$ cat config.mk
export PLATFORM = asap7
export DESIGN_NAME = load_store_unit
export DESIGN_NICKNAME = d
export VERILOG_FILES = /design/src/rtl/load_store_unit.sv
export SDC_FILE = /design/constraint.sdc
export NUM_CORES = 1
export LEC_CHECK = 0
export BUFFER_PORTS_ARGS = -buffer_cell BUFx3_ASAP7_75t_R
export CAP_MARGIN = 30
export CORE_UTILIZATION = 57
export CORNER = BC
export DETAILED_ROUTE_END_ITERATION = 10
export PLACE_DENSITY = 0.88
export SYNTH_ARGS = -nofsm -noshare
export SYNTH_HDL_FRONTEND = slang
export SYNTH_SLANG_ARGS = --single-unit
$ cat constraint.sdc
# times in ps, capacitances in fF
create_clock -name clk -period 350 [get_ports clk]
set_input_delay 17.5 -clock clk [delete_from_list [all_inputs] [get_ports clk]]
set_output_delay 17.5 -clock clk [all_outputs]
set_load 1 [all_outputs]
$ cat src/rtl/load_store_unit.sv
// Multi-cycle load/store stage bridging the core datapath to a valid/ready data bus.
// Optional misalignment trap enabled by defining LSU_MISALIGN_TRAP_EN.
module load_store_unit #(
    parameter int TIMEOUT_CYCLES = 16,
    parameter int ADDR_WIDTH     = 32
) (
    input  logic                  clk,
    input  logic                  reset,
    input  logic                  readMemory,
    input  logic                  writeMemory,
    input  logic [2:0]            funct3,
    input  logic [ADDR_WIDTH-1:0] address,
    input  logic [31:0]           writeData,
    output logic [31:0]           readData,
    output logic                  stall,
    output logic                  busRequest,
    output logic                  busWrite,
    output logic [ADDR_WIDTH-1:0] busAddress,
    output logic [3:0]            busByteEnable,
    output logic [31:0]           busWriteData,
    input  logic                  busReady,
    input  logic [31:0]           busReadData,
    output logic                  busError,
    output logic                  misaligned
);

    typedef enum logic [1:0] {
        IDLE,
        REQUEST,
        DONE
    } state_t;

    localparam logic [7:0] TIMEOUT_LAST = 8'(TIMEOUT_CYCLES - 1);

    state_t                  state_q;
    logic [7:0]              counter_q;
    logic [2:0]              funct3_q;
    logic [1:0]              offset_q;
    logic [ADDR_WIDTH-1:0]   busAddress_q;
    logic                    busWrite_q;
    logic [3:0]              busByteEnable_q;
    logic [31:0]             busWriteData_q;
    logic [31:0]             readData_q;
    logic                    busError_q;
    logic                    misaligned_q;

    logic                    accessRequested;
    logic                    isByte;
    logic                    isHalf;
    logic [3:0]              byteEnable_d;
    logic [31:0]             writeData_d;
    logic                    misalign_d;
    logic [7:0]              loadByte;
    logic [15:0]             loadHalf;
    logic [31:0]             loadValue_d;

    assign accessRequested = readMemory | writeMemory;

    // funct3[1:0] alone decides size: 0/4 are bytes, 1/5 halves, everything else a word.
    always_comb begin
        isByte       = (funct3[1:0] == 2'b00);
        isHalf       = (funct3[1:0] == 2'b01);
        byteEnable_d = 4'b1111;
        writeData_d  = writeData;
        misalign_d   = 1'b0;
        if (isByte) begin
            byteEnable_d = 4'b0001 << address[1:0];
            writeData_d  = {4{writeData[7:0]}};
        end else if (isHalf) begin
            byteEnable_d = address[1] ? 4'b1100 : 4'b0011;
            writeData_d  = {2{writeData[15:0]}};
        end
`ifdef LSU_MISALIGN_TRAP_EN
        if (isHalf) begin
            misalign_d = address[0];
        end else if (!isByte) begin
            misalign_d = (address[1:0] != 2'b00);
        end
`endif
    end

    always_comb begin
        loadByte    = busReadData[{offset_q, 3'b000} +: 8];
        loadHalf    = offset_q[1] ? busReadData[31:16] : busReadData[15:0];
        loadValue_d = busReadData;
        case (funct3_q)
            3'd0:    loadValue_d = {{24{loadByte[7]}}, loadByte};
            3'd4:    loadValue_d = {24'd0, loadByte};
            3'd1:    loadValue_d = {{16{loadHalf[15]}}, loadHalf};
            3'd5:    loadValue_d = {16'd0, loadHalf};
            default: loadValue_d = busReadData;
        endcase
    end

    always_ff @(posedge clk or posedge reset) begin
        if (reset) begin
            state_q         <= IDLE;
            counter_q       <= 8'd0;
            funct3_q        <= 3'd0;
            offset_q        <= 2'd0;
            busAddress_q    <= '0;
            busWrite_q      <= 1'b0;
            busByteEnable_q <= 4'd0;
            busWriteData_q  <= 32'd0;
            readData_q      <= 32'd0;
            busError_q      <= 1'b0;
            misaligned_q    <= 1'b0;
        end else begin
            case (state_q)
                IDLE: begin
                    if (accessRequested) begin
                        funct3_q  <= funct3;
                        offset_q  <= address[1:0];
                        counter_q <= 8'd0;
                        if (misalign_d) begin
                            misaligned_q <= 1'b1;
                            readData_q   <= 32'd0;
                            state_q      <= DONE;
                        end else begin
                            busAddress_q    <= {address[ADDR_WIDTH-1:2], 2'b00};
                            busWrite_q      <= writeMemory;
                            busByteEnable_q <= byteEnable_d;
                            busWriteData_q  <= writeData_d;
                            state_q         <= REQUEST;
                        end
                    end
                end
                REQUEST: begin
                    if (busReady) begin
                        if (!busWrite_q) begin
                            readData_q <= loadValue_d;
                        end
                        state_q <= DONE;
                    end else if (counter_q == TIMEOUT_LAST) begin
                        readData_q <= 32'd0;
                        busError_q <= 1'b1;
                        state_q    <= DONE;
                    end else begin
                        counter_q <= counter_q + 8'd1;
                    end
                end
                DONE: begin
                    // Enables still show the same instruction here, so they are ignored.
                    busError_q   <= 1'b0;
                    misaligned_q <= 1'b0;
                    state_q      <= IDLE;
                end
                default: state_q <= IDLE;
            endcase
        end
    end

    assign stall         = !reset && ((state_q == IDLE && accessRequested) || state_q == REQUEST);
    assign busRequest    = (state_q == REQUEST);
    assign busWrite      = busWrite_q;
    assign busAddress    = busAddress_q;
    assign busByteEnable = busByteEnable_q;
    assign busWriteData  = busWriteData_q;
    assign readData      = readData_q;
    assign busError      = busError_q;
    assign misaligned    = misaligned_q;

endmodule

* Word level (Yosys, flattened, before mapping)
Cells that the tools add are included. Widths: inputs -> output; s select.
Cells by class: add/sub/neg operators 1, equality and inequality tests 13, shift-type cells 2, multiplexer cells 21, bitwise operators 1, reductions and logical operators 15
Operator list (count):
- $mux 32 | 5
- $pmux 32 s4 | 1
- $shiftx 32x6->8 | 1
- $mux 8 | 3
- $mux 16 | 1
- $pmux 8 s2 | 1
- $mux 4 | 3
- $add 8x1->8 const B | 1
- $eq 8x4->1 const B | 1
- $ne 2x2->1 const B | 4
- $eq 3x3->1 const B | 2
- $mux 2 | 3
- $reduce_and 3->1 | 2
- $reduce_bool 2->1 | 3
- $eq 2x1->1 const B | 2
- $logic_not 2->1 | 2
- $pmux 2 s2 | 1
- $reduce_and 2->1 | 2
- $reduce_and 4->1 | 1
- $shl 1x2->4 const A | 1
- $eq 3x1->1 const B | 1
- $logic_not 3->1 | 1
- $ne 3x1->1 const B | 1
- $eq 2x2->1 const B | 1
- other kinds (7) | 9
Storage, ports and cells: register bits after elaboration 115, input bits 104, word-level logic and storage cells 63

* Depth between registers and ports, before layout
Gate-level depths: netlist of the first run.
depth in word-level cells 4, gate-level depth with buffers 7

* Worst setup path after synthesis of the first run
OpenSTA, ideal clock, no wires.
path type flip-flop to flip-flop, start reg funct3_q[0], end reg readData_q[16], in the netlist readData[16], library setup time 14.9 ps, arrival time 189.0 ps, data required time 335.1 ps, path slack 146.1 ps, cell stages (with the launch flop) 7, path buffers 2, clock period less this slack 203.9 ps, cells stage by stage DFFASRHQNx1 -> INVx1 -> BUFx2 -> OR5x1 -> AOI21x1 -> BUFx2 -> AO221x1
Between the ends: cells in the longest elaborated chain, start to end 4, elaborated cells between the ends (all ways) 7, classes of those cells eq/ne (3); mux (3); reduce/logical (1)
RTL lines:
- start: declaration | RTL line 37 | logic [2:0] funct3_q;
- start signal: assignment | RTL line 112 | funct3_q <= funct3;
- $eq 3x3->1 (tied with other cells) | RTL line 86 | case (funct3_q)
- $pmux 32 s4 (*) | RTL line 86
- $mux 32 (*) | RTL line 130 | if (!busWrite_q) begin
- $mux 32 (*) | RTL line 129 | if (busReady) begin
- end signal: assignment | RTL line 131 | readData_q <= loadValue_d;
- end: declaration | RTL line 43 | logic [31:0] readData_q;
Every way passes the cells marked *; elsewhere a longest branch is shown, timed or not. The select of a mux whose other input is x is not followed. A chain may end at the register's enable or synchronous reset.

* Worst setup path in the final report of the first run
start reg offset_q[1], end reg readData_q[27], in the netlist readData[27]
Between the ends: cells in the longest elaborated chain, start to end 4, elaborated cells between the ends (all ways) 5, classes of those cells shift (1); mux (4)
RTL lines:
- start: declaration | RTL line 38 | logic [1:0] offset_q;
- start signal: assignment | RTL line 113 | offset_q <= address[1:0];
- $shiftx 32x6->8 or $mux 16 (tied branches) | RTL line 83, 84
- $pmux 32 s4 (*) | RTL line 86
- $mux 32 (*) | RTL line 130
- $mux 32 (*) | RTL line 129
Marked as above.

==> results of run 1 <==
state kept, by name, indices dropped and copies added (netlist names):
name           flops
busWriteData      32
readData          32
busAddress        30
counter_q          8
busByteEnable      4
funct3_q           3
offset_q           2
state_q            2
busError           1
busWrite           1
worst max-delay path, stage by stage (launching register included):
cell and delay (ps):
DFFASRHQNx1 71, INVx1 44, OA211x2 49, OR5x1 40, AOI21x1 39, AO221x1 28, BUFx2 15
cell usage in the layout (no fill, tap or decap), types with 12 or more instances in the layout:
master       netlist  routed
BUFx2             33     242
AO221x1           21      21
OA211x2           12      12
OA21x2            57      57
NAND2x1           43      43
AND2x2            14      14
AO222x2           12      12
OR3x1             15      15
NOR2x1            12      12
DFFASRHQNx1      115     115
INVx1            130     129
OR2x2             48      48
BUFx10             0      16
AO21x1            29      29
AOI21x1           13      13
TIEHIx1            1     115
BUFx3              1     206
final cells by class:
cell class | instances | area [um^2] | share of cell area, %
Tie cell | 118 | 5.161 | 3.887
Clock inverter | 1 | 0.07290 | 0.05490
Inverter | 131 | 5.759 | 4.337
Tap cell | 90 | 2.624 | 1.977
Sequential cell | 115 | 43.59 | 32.83
Clock buffer | 28 | 5.380 | 4.052
Timing Repair Buffer | 449 | 35.95 | 27.08
Multi-Input combinational cell | 325 | 34.23 | 25.78
logic make-up (layout without fill, tap and decap cells):
kind of cell / Yosys count / in the layout
AOI/OAI and AO/OA: 172 / 172
xor gates and xnor gates: 3 / 3
other: 2 / 118
and+or+nand+nor: 150 / 150
buffers and inverters: 168 / 609
DFF: 115 / 115
worst min-delay path by stage:
stage,startpoint,endpoint,cells past startpoint
6_report,busReadData[4],readData[4],4
4_1_cts,busReadData[12],readData[12],3
5_1_grt,busReadData[12],readData[12],4
3_5_place_dp,address[20],busAddress[20],2
3_3_place_gp,address[22],busAddress[22],2
2_1_floorplan,writeMemory,busWrite,1
timing repair:
action | CTS | global route
hold endpoints to repair | 146 | 69
setup endpoints to repair | 0 | 0
setup buffers | 0 | 0
hold buffers | 205 | 35
gates resized for setup | 0 | 0
metrics by stage:
stage               setup WS [ps]  instance area, um^2  cells
finish                      46.89                132.8   1257
global route                43.95                132.8   1257
CTS                         63.69                130.2   1222
detailed placement          78.34                109.8    988
global placement            86.06                109.8    988
floorplan                   119.7                91.66    726
power groups by stage:
stage	Sequential (mW)	Clock (mW)	Combinational (mW)
2_1_floorplan	0.936	0	0.955
3_3_place_gp	0.962	0	1.34
3_5_place_dp	0.967	0	1.36
4_1_cts	0.959	0.622	1.54
5_1_grt	0.979	0.643	1.68
6_report	0.972	0.630	1.63
per-layer routing:
layer	vias up	part of all wire [%]	track usage (%)
M7	-	0.067	0
M6	2	0.067	0
M5	2	4.3	4.564
M4	171	17	6.252
M3	1099	53	33.92
M2	4500	26	31.04
M1	2973	-	-
==> impl_metrics.toml, run 1 <==
[die]
die_area_um2 = 205.2
start_util_pct = 58.14
fp-row-count = 45
die_h_um = 14.33
core-area_um2 = 148.9
die_w_um = 14.33
io-pin-count = 209

[yosys]
synthAdderAreaFrac_pct = 0
syn_area_per_cell_um2 = 0.1420
synth-compound-area-share_pct = 23.40
synth_common_cells = "INVx1 (130), DFFASRHQNx1 (115), OA21x2 (57)"
synth_top_area_cell = "DFFASRHQNx1"
synth-simple-area-share_pct = 15.58
ys_top_cells_by_area = "DFFASRHQNx1 (50%), OA21x2 (6.7%), INVx1 (6.6%)"
synth_xor_area_share_pct = 0.5556
async_reset_ff_share_pct = 100.0
yosysWarningCount = 1
syn_area_um2 = 86.59
synth_cells = 610
synth_seq_area_share_pct = 50.35
synth_flop_cell = "DFFASRHQNx1"
ys_ff_latch = 115
synth_comb_area_leader = "compound AO/OA/AOI/OAI gates"
ys_types = 36
synth_top_area_share_pct = 50.35
synth_most_common_cell = "INVx1"

[sta]
min_period_over_period_pct = 86.60
post-route-min-period_ps = 303.1
grt_setup_unrepaired = "no"
holdWs_ps = 0.8648
fmax_mhz = 3299
hold_viol = 0
finalSetupViolations = 0
drv_slew = 0
worst_slew_pin_slew_ps = 163.6
tns_ps = 0
slew_headroom_pct = 48.87
finClkSkew_ps = 5.322

[global_route]
grt_pass1_wl_um = 4084
gr-total-overflow = 0
grt_start_max_net_pins = 93
grt_pass1_vias = 7927
gr-usage-all-layers_pct = 15.56

[layout]
post-route-util_pct = 89.15
synthToLayoutAreaGrowth_pct = 53.34
drive_above_1_share_pct = 54.16
nets = 1261
fillers = 487
n_antenna_cell = 0

[setup_path]
cp-start-kind = "flip-flop"
worstRegToRegCells = 6
setup.worst_path.start = "offset_q[1]"
cp.required_ps = 397
worstSetupEndpoint = "readData[27]"
r2r_start = "offset_q[1]"
r2r-end = "readData[27]"
cp.arrival_ps = 350
end_kind = "flip-flop"
regToRegSetupSlack_ps = 47
critical_path_class = "reg2reg"
crit_fanout = 16

[power_and_ir_drop]
power_frac_comb_pct = 50.5
power.net_switching_mw = 1.081
clkPwrFrac_pct = 19.5
leakage_nw = 69.66
power_mw = 3.235
power.internal_mw = 2.154
ir_drop_v = 0.006586
power_density_nw_per_um2 = 24360
swShare_pct = 33.42
pwr-share-seq_pct = 30.1

[run]
max_cap_violations = 0

[clocking]
numCtsBuffers = 17
cts-root-buf = "BUFx4"
htree_levels = 4
cts_max_path_buffers = 2
clk_pin_slew_ps = 10
cts_tree = "built"
clock_sinks = 115
clock_latency_ps = 63

[routing]
route.m4.wl_um = 507
drt_iter0_markers = 311
drt_wl_total_um = 3007
wl_per_cell_um = 2.392
route.detailed.drc = 0
m2Wirelength_um = 771
vias = 8747
ant_nets = 0
drtPass1Iterations = 5
route.m3.wl_um = 1593
vias_per_cell = 6.959

[placement]
dpl.hpwl_um = 1552
gp_congestion = 0.5939
port_buffers = 205

[status]
status = "finished clean"

[worst_hold_path]
hp-class = "in2reg"
Power figures use the tool's default switching activity.
==> inputs of run 2 (changes only) <==
Settings changed: CORE_UTILIZATION 57 to 53, PLACE_DENSITY 0.88 to 0.82.
Clock period 350 ps to 310 ps, I/O delays scaled along.
==> impl_metrics.toml, run 2 (synthesized netlist as in run 1, its figures left out) <==
[layout]
nets = 1280
synthToLayoutAreaGrowth_pct = 55.23
drive_above_1_share_pct = 55.00
n_antenna_cell = 0
fillers = 698
final_cell_mix = "BUFx2 (258), BUFx3 (210), INVx1 (129)"
final_common_cell = "BUFx2"
final_area_um2 = 134.4

[setup_path]
cp-start-kind = "flip-flop"
worst-path-stages = 6
worstRegToRegCells = 6
cp_slowest_stage_delay_ps = 66
crit_fanout = 92
cp.arrival_ps = 351
critical_path_class = "reg2reg"
end_kind = "flip-flop"
path_buf_inv = 3
cp.required_ps = 357
cp_top_family = "compound AO/OA/AOI/OAI gates"
crit_chain = "OA211x2 > BUFx6f > OA211x2 > BUFx2 > AOI21x1 > BUFx2"
cpMaxStageDelayCell = "OA211x2"

[die]
die_area_um2 = 218.5
fp-row-count = 47
io-pin-count = 209
die_w_um = 14.78
die_h_um = 14.78
core-area_um2 = 161.7
start_util_pct = 53.54

[clocking]
numCtsBuffers = 17
cts-root-buf = "BUFx4"
cts_hold_buf = 209
cts_tree = "built"
clock_sinks = 115
cts_resized = 0
htree_levels = 4
cts_max_path_buffers = 2
clk_pin_slew_ps = 11
cts_setup_buffers = 0
clock_latency_ps = 61

[routing]
ant_nets = 0
drtPass1Iterations = 4
drt_wl_total_um = 2609
wl_per_cell_um = 2.034
route.m3.wl_um = 1337
route.m4.wl_um = 395
vias = 8300
drt_iter0_markers = 312
m2Wirelength_um = 722
route.detailed.drc = 0
vias_per_cell = 6.469

[power_and_ir_drop]
power_mw = 3.619
power.internal_mw = 2.442
pwr-share-seq_pct = 29.7
power_density_nw_per_um2 = 26930
clkPwrFrac_pct = 19.7
power_frac_comb_pct = 50.5
leakage_nw = 70.56
ir_drop_v = 0.007950
power.net_switching_mw = 1.177
swShare_pct = 32.52

[sta]
holdWs_ps = -1.301
grt_setup_unrepaired = "no"
finClkSkew_ps = 3.710
finalSetupViolations = 0
slew_headroom_pct = 42.80
hold_viol = 2
fmax_mhz = 3283
drv_slew = 0
worst_slew_pin_slew_ps = 183.0
min_period_over_period_pct = 98.25
tns_ps = 0
post-route-min-period_ps = 304.6

[status]
status = "finished with violations"
violations = "negative hold slack"

[placement]
dpl.hpwl_um = 1521
gp_congestion = 0.6099
port_buffers = 205
place_area_um2 = 110.2

[global_route]
gr-usage-all-layers_pct = 14.12
gr-total-overflow = 0
grt_pass1_vias = 7800
grt_pass1_wl_um = 3817
grt_start_max_net_pins = 93

[run]
max_cap_violations = 0

[worst_hold_path]
hp-class = "in2async"
==> run 2: cell count changes in the layout (fill, tap and decap cells not counted), sizes merged <==
cell	previous run	this run
BUF	477	495
INV	132	136
==> run 2: power by group through the flow <==
| stage | registers [mW] | logic [mW] | clock network, mW |
|---|---|---|---|
| detailed placement | 1.08 | 1.55 | 0 |
| floorplan | 1.06 | 1.08 | 0 |
| global placement | 1.08 | 1.53 | 0 |
| finish | 1.08 | 1.83 | 0.714 |
| global route | 1.09 | 1.90 | 0.736 |
| CTS | 1.07 | 1.76 | 0.713 |
==> run 2: path summary, 6_finish.rpt <==
kind                               endpoint  slack (ps)             from
max                        busWriteData[23]           5       state_q[0]
min                            counter_q[5]          -1            reset
max reg2reg                busWriteData[23]           5       state_q[0]
min reg2reg                     readData[1]          38      readData[1]
max in group asynchronous     busAddress[8]         257            reset
min in group clk                readData[0]           2  busReadData[16]
==> run 2: final cells by class <==
cell class / count / area, um^2 / share of cell area [%]
tap: 94 / 2.741 / 2.039
timing repair buffer: 468 / 37.32 / 27.77
clock buffer: 27 / 5.205 / 3.872
inverter: 131 / 5.759 / 4.285
sequential: 115 / 43.59 / 32.43
multi-input combinational: 325 / 34.23 / 25.47
clock inverter: 5 / 0.3937 / 0.2929
tie: 118 / 5.161 / 3.840
==> run 2: through the flow <==
| step | worst slack [ps] | utilization [%] | cells | hold slack (ps) |
|---|---|---|---|---|
| after detailed placement | 76.81 | 68.11 | 995 | 31.15 |
| after CTS | 62.12 | 81.00 | 1236 | -15.39 |
| after global placement | 79.62 | 68.11 | 995 | 30.96 |
| final | 5.427 | 83.11 | 1283 | -1.301 |
| after global routing | 39.69 | 83.11 | 1283 | 0.2826 |
| after floorplan | 81.74 | - | 726 | 20.04 |
==> run 2: metal layers <==
metal  track usage [%]  share of wire (%)  up-vias
M1                   -                  -     3014
M2               27.53                 28     4314
M3               29.74                 51      825
M4               6.386                 15      147
M5               5.592                5.9        0
M6                   0                  0        0
M7                   0                  0        -
==> run 2: worst register-to-register path: stages (launching register included) <==
cell,delay [ps]
DFFASRHQNx1,62
OA211x2,42
BUFx6f,26
OA211x2,119
BUFx2,17
AOI21x1,10
BUFx2,15
==> inputs of run 3 (changes only) <==
Settings changed: CORE_ASPECT_RATIO set to 1.5.
==> impl_metrics.toml, run 3 (synthesized netlist as in run 1, its figures left out) <==
[global_route]
grt_start_max_net_pins = 69
gr-total-overflow = 0
grt_pass1_wl_um = 3926
gr-usage-all-layers_pct = 14.26
grt_pass1_vias = 7923

[setup_path]
cp-start-kind = "flip-flop"
cp.arrival_ps = 322
cpMaxStageDelayCell = "DFFASRHQNx1"
crit_chain = "OA211x2 > BUFx6f > OA211x2 > BUFx2 > AOI21x1 > BUFx2"
cp.required_ps = 356
end_kind = "flip-flop"
crit_fanout = 68
cp_slowest_stage_delay_ps = 62
critical_path_class = "reg2reg"

[clocking]
cts_max_path_buffers = 2
cts_resized = 0
numCtsBuffers = 17
cts_tree = "built"
clock_sinks = 115
clk_pin_slew_ps = 12
clock_latency_ps = 62
cts-root-buf = "BUFx4"
htree_levels = 4

[layout]
nets = 1281
drive_above_1_share_pct = 55.04
n_antenna_cell = 0
final_cell_mix = "BUFx2 (255), BUFx3 (210), INVx1 (129)"
final_area_um2 = 134.8
synthToLayoutAreaGrowth_pct = 55.68
final_common_cell = "BUFx2"

[routing]
vias_per_cell = 6.401
route.m4.wl_um = 327
route.detailed.drc = 0
wl_per_cell_um = 2.094
drt_wl_total_um = 2730
drtPass1Iterations = 4
m2Wirelength_um = 707
vias = 8347
route.m3.wl_um = 1533
ant_nets = 0
drt_iter0_markers = 160

[worst_hold_path]
hp-class = "in2reg"

[sta]
grt_setup_unrepaired = "no"
slew_headroom_pct = 52.48
finClkSkew_ps = 4.201
tns_ps = 0
drv_slew = 0
min_period_over_period_pct = 89.12
post-route-min-period_ps = 276.3
finalSetupViolations = 0
hold_viol = 0
worst_slew_pin_slew_ps = 152.1
fmax_mhz = 3620

[placement]
gp_congestion = 0.5560
dpl.hpwl_um = 1692
place_area_um2 = 111.0
port_buffers = 205

[die]
core-area_um2 = 159.6
io-pin-count = 209
die_area_um2 = 219.5
die_h_um = 17.65
fp-row-count = 57
die_w_um = 12.44
start_util_pct = 54.27

[status]
status = "finished clean"

[power_and_ir_drop]
leakage_nw = 70.45
ir_drop_v = 0.009738
power_density_nw_per_um2 = 26770

[run]
max_cap_violations = 0
==> run 3: cell type report <==
class / count / area, um^2
tap: 114 / 3.324
sequential: 115 / 43.59
timing repair buffer: 469 / 37.54
tie: 118 / 5.161
clock buffer: 20 / 4.068
inverter: 131 / 5.759
clock inverter: 12 / 1.123
multi-input combinational: 325 / 34.23
fill: 607 / 24.76
==> run 3: per-layer routing <==
layer  vias to the layer above  GRT usage (%)  share of wire (%)
M1                        3016              -                  -
M7                           -              0                  0
M3                         784          32.92                 56
M5                           0          6.390                5.9
M2                        4402          25.81                 26
M6                           0              0                  0
M4                         145          4.103                 12
==> run 3: worst paths after layout <==
check                                 startpoint                to  slack, ps  depth (start not counted)
worst min-delay path              busReadData[4]       readData[4]          2                          4
min in group asynchronous                  reset     busAddress[5]          4                          4
worst min register to register  busByteEnable[2]  busByteEnable[2]         38                          1
worst max register to register        state_q[0]  busWriteData[23]         34                          6
worst max-delay path                  state_q[0]  busWriteData[23]         34                          6
max in group asynchronous                  reset    busAddress[22]        212                          5
==> run 3: timing repair <==
action                                 4_1_cts  5_1_grt
setup buffers                                0        0
endpoints found under the hold margin      146       65
hold buffers                               211       44
==> run 3: metrics by stage <==
stage	util (%)	setup slack, ps	power, mW	hold WS (ps)	instances
final	84.48	33.73	3.609	2.440	1304
after global routing	84.48	42.45	3.700	0.6075	1304
after CTS	82.47	60.44	3.526	-15.42	1260
after detailed placement	69.58	74.24	2.645	31.16	1017
after global placement	69.58	80.81	2.615	31.01	1017
after floorplan	-	81.74	2.134	20.04	726
==> run 3: worst max-delay path: cells and delay by family, from the launching register on <==
| family | cells | cell delay [ps] |
|---|---|---|
| buffers and inverters | 3 | 56 |
| flip-flops | 1 | 62 |
| AO/OA/AOI/OAI | 3 | 111 |
==> run 3: report_power, final <==
group | internal (mW) | switching, mW | total [mW] | leakage (nW)
clock network | 0.394 | 0.274 | 0.668 | 4.76
registers | 0.934 | 0.143 | 1.08 | 13.5
logic | 1.04 | 0.825 | 1.86 | 52.2
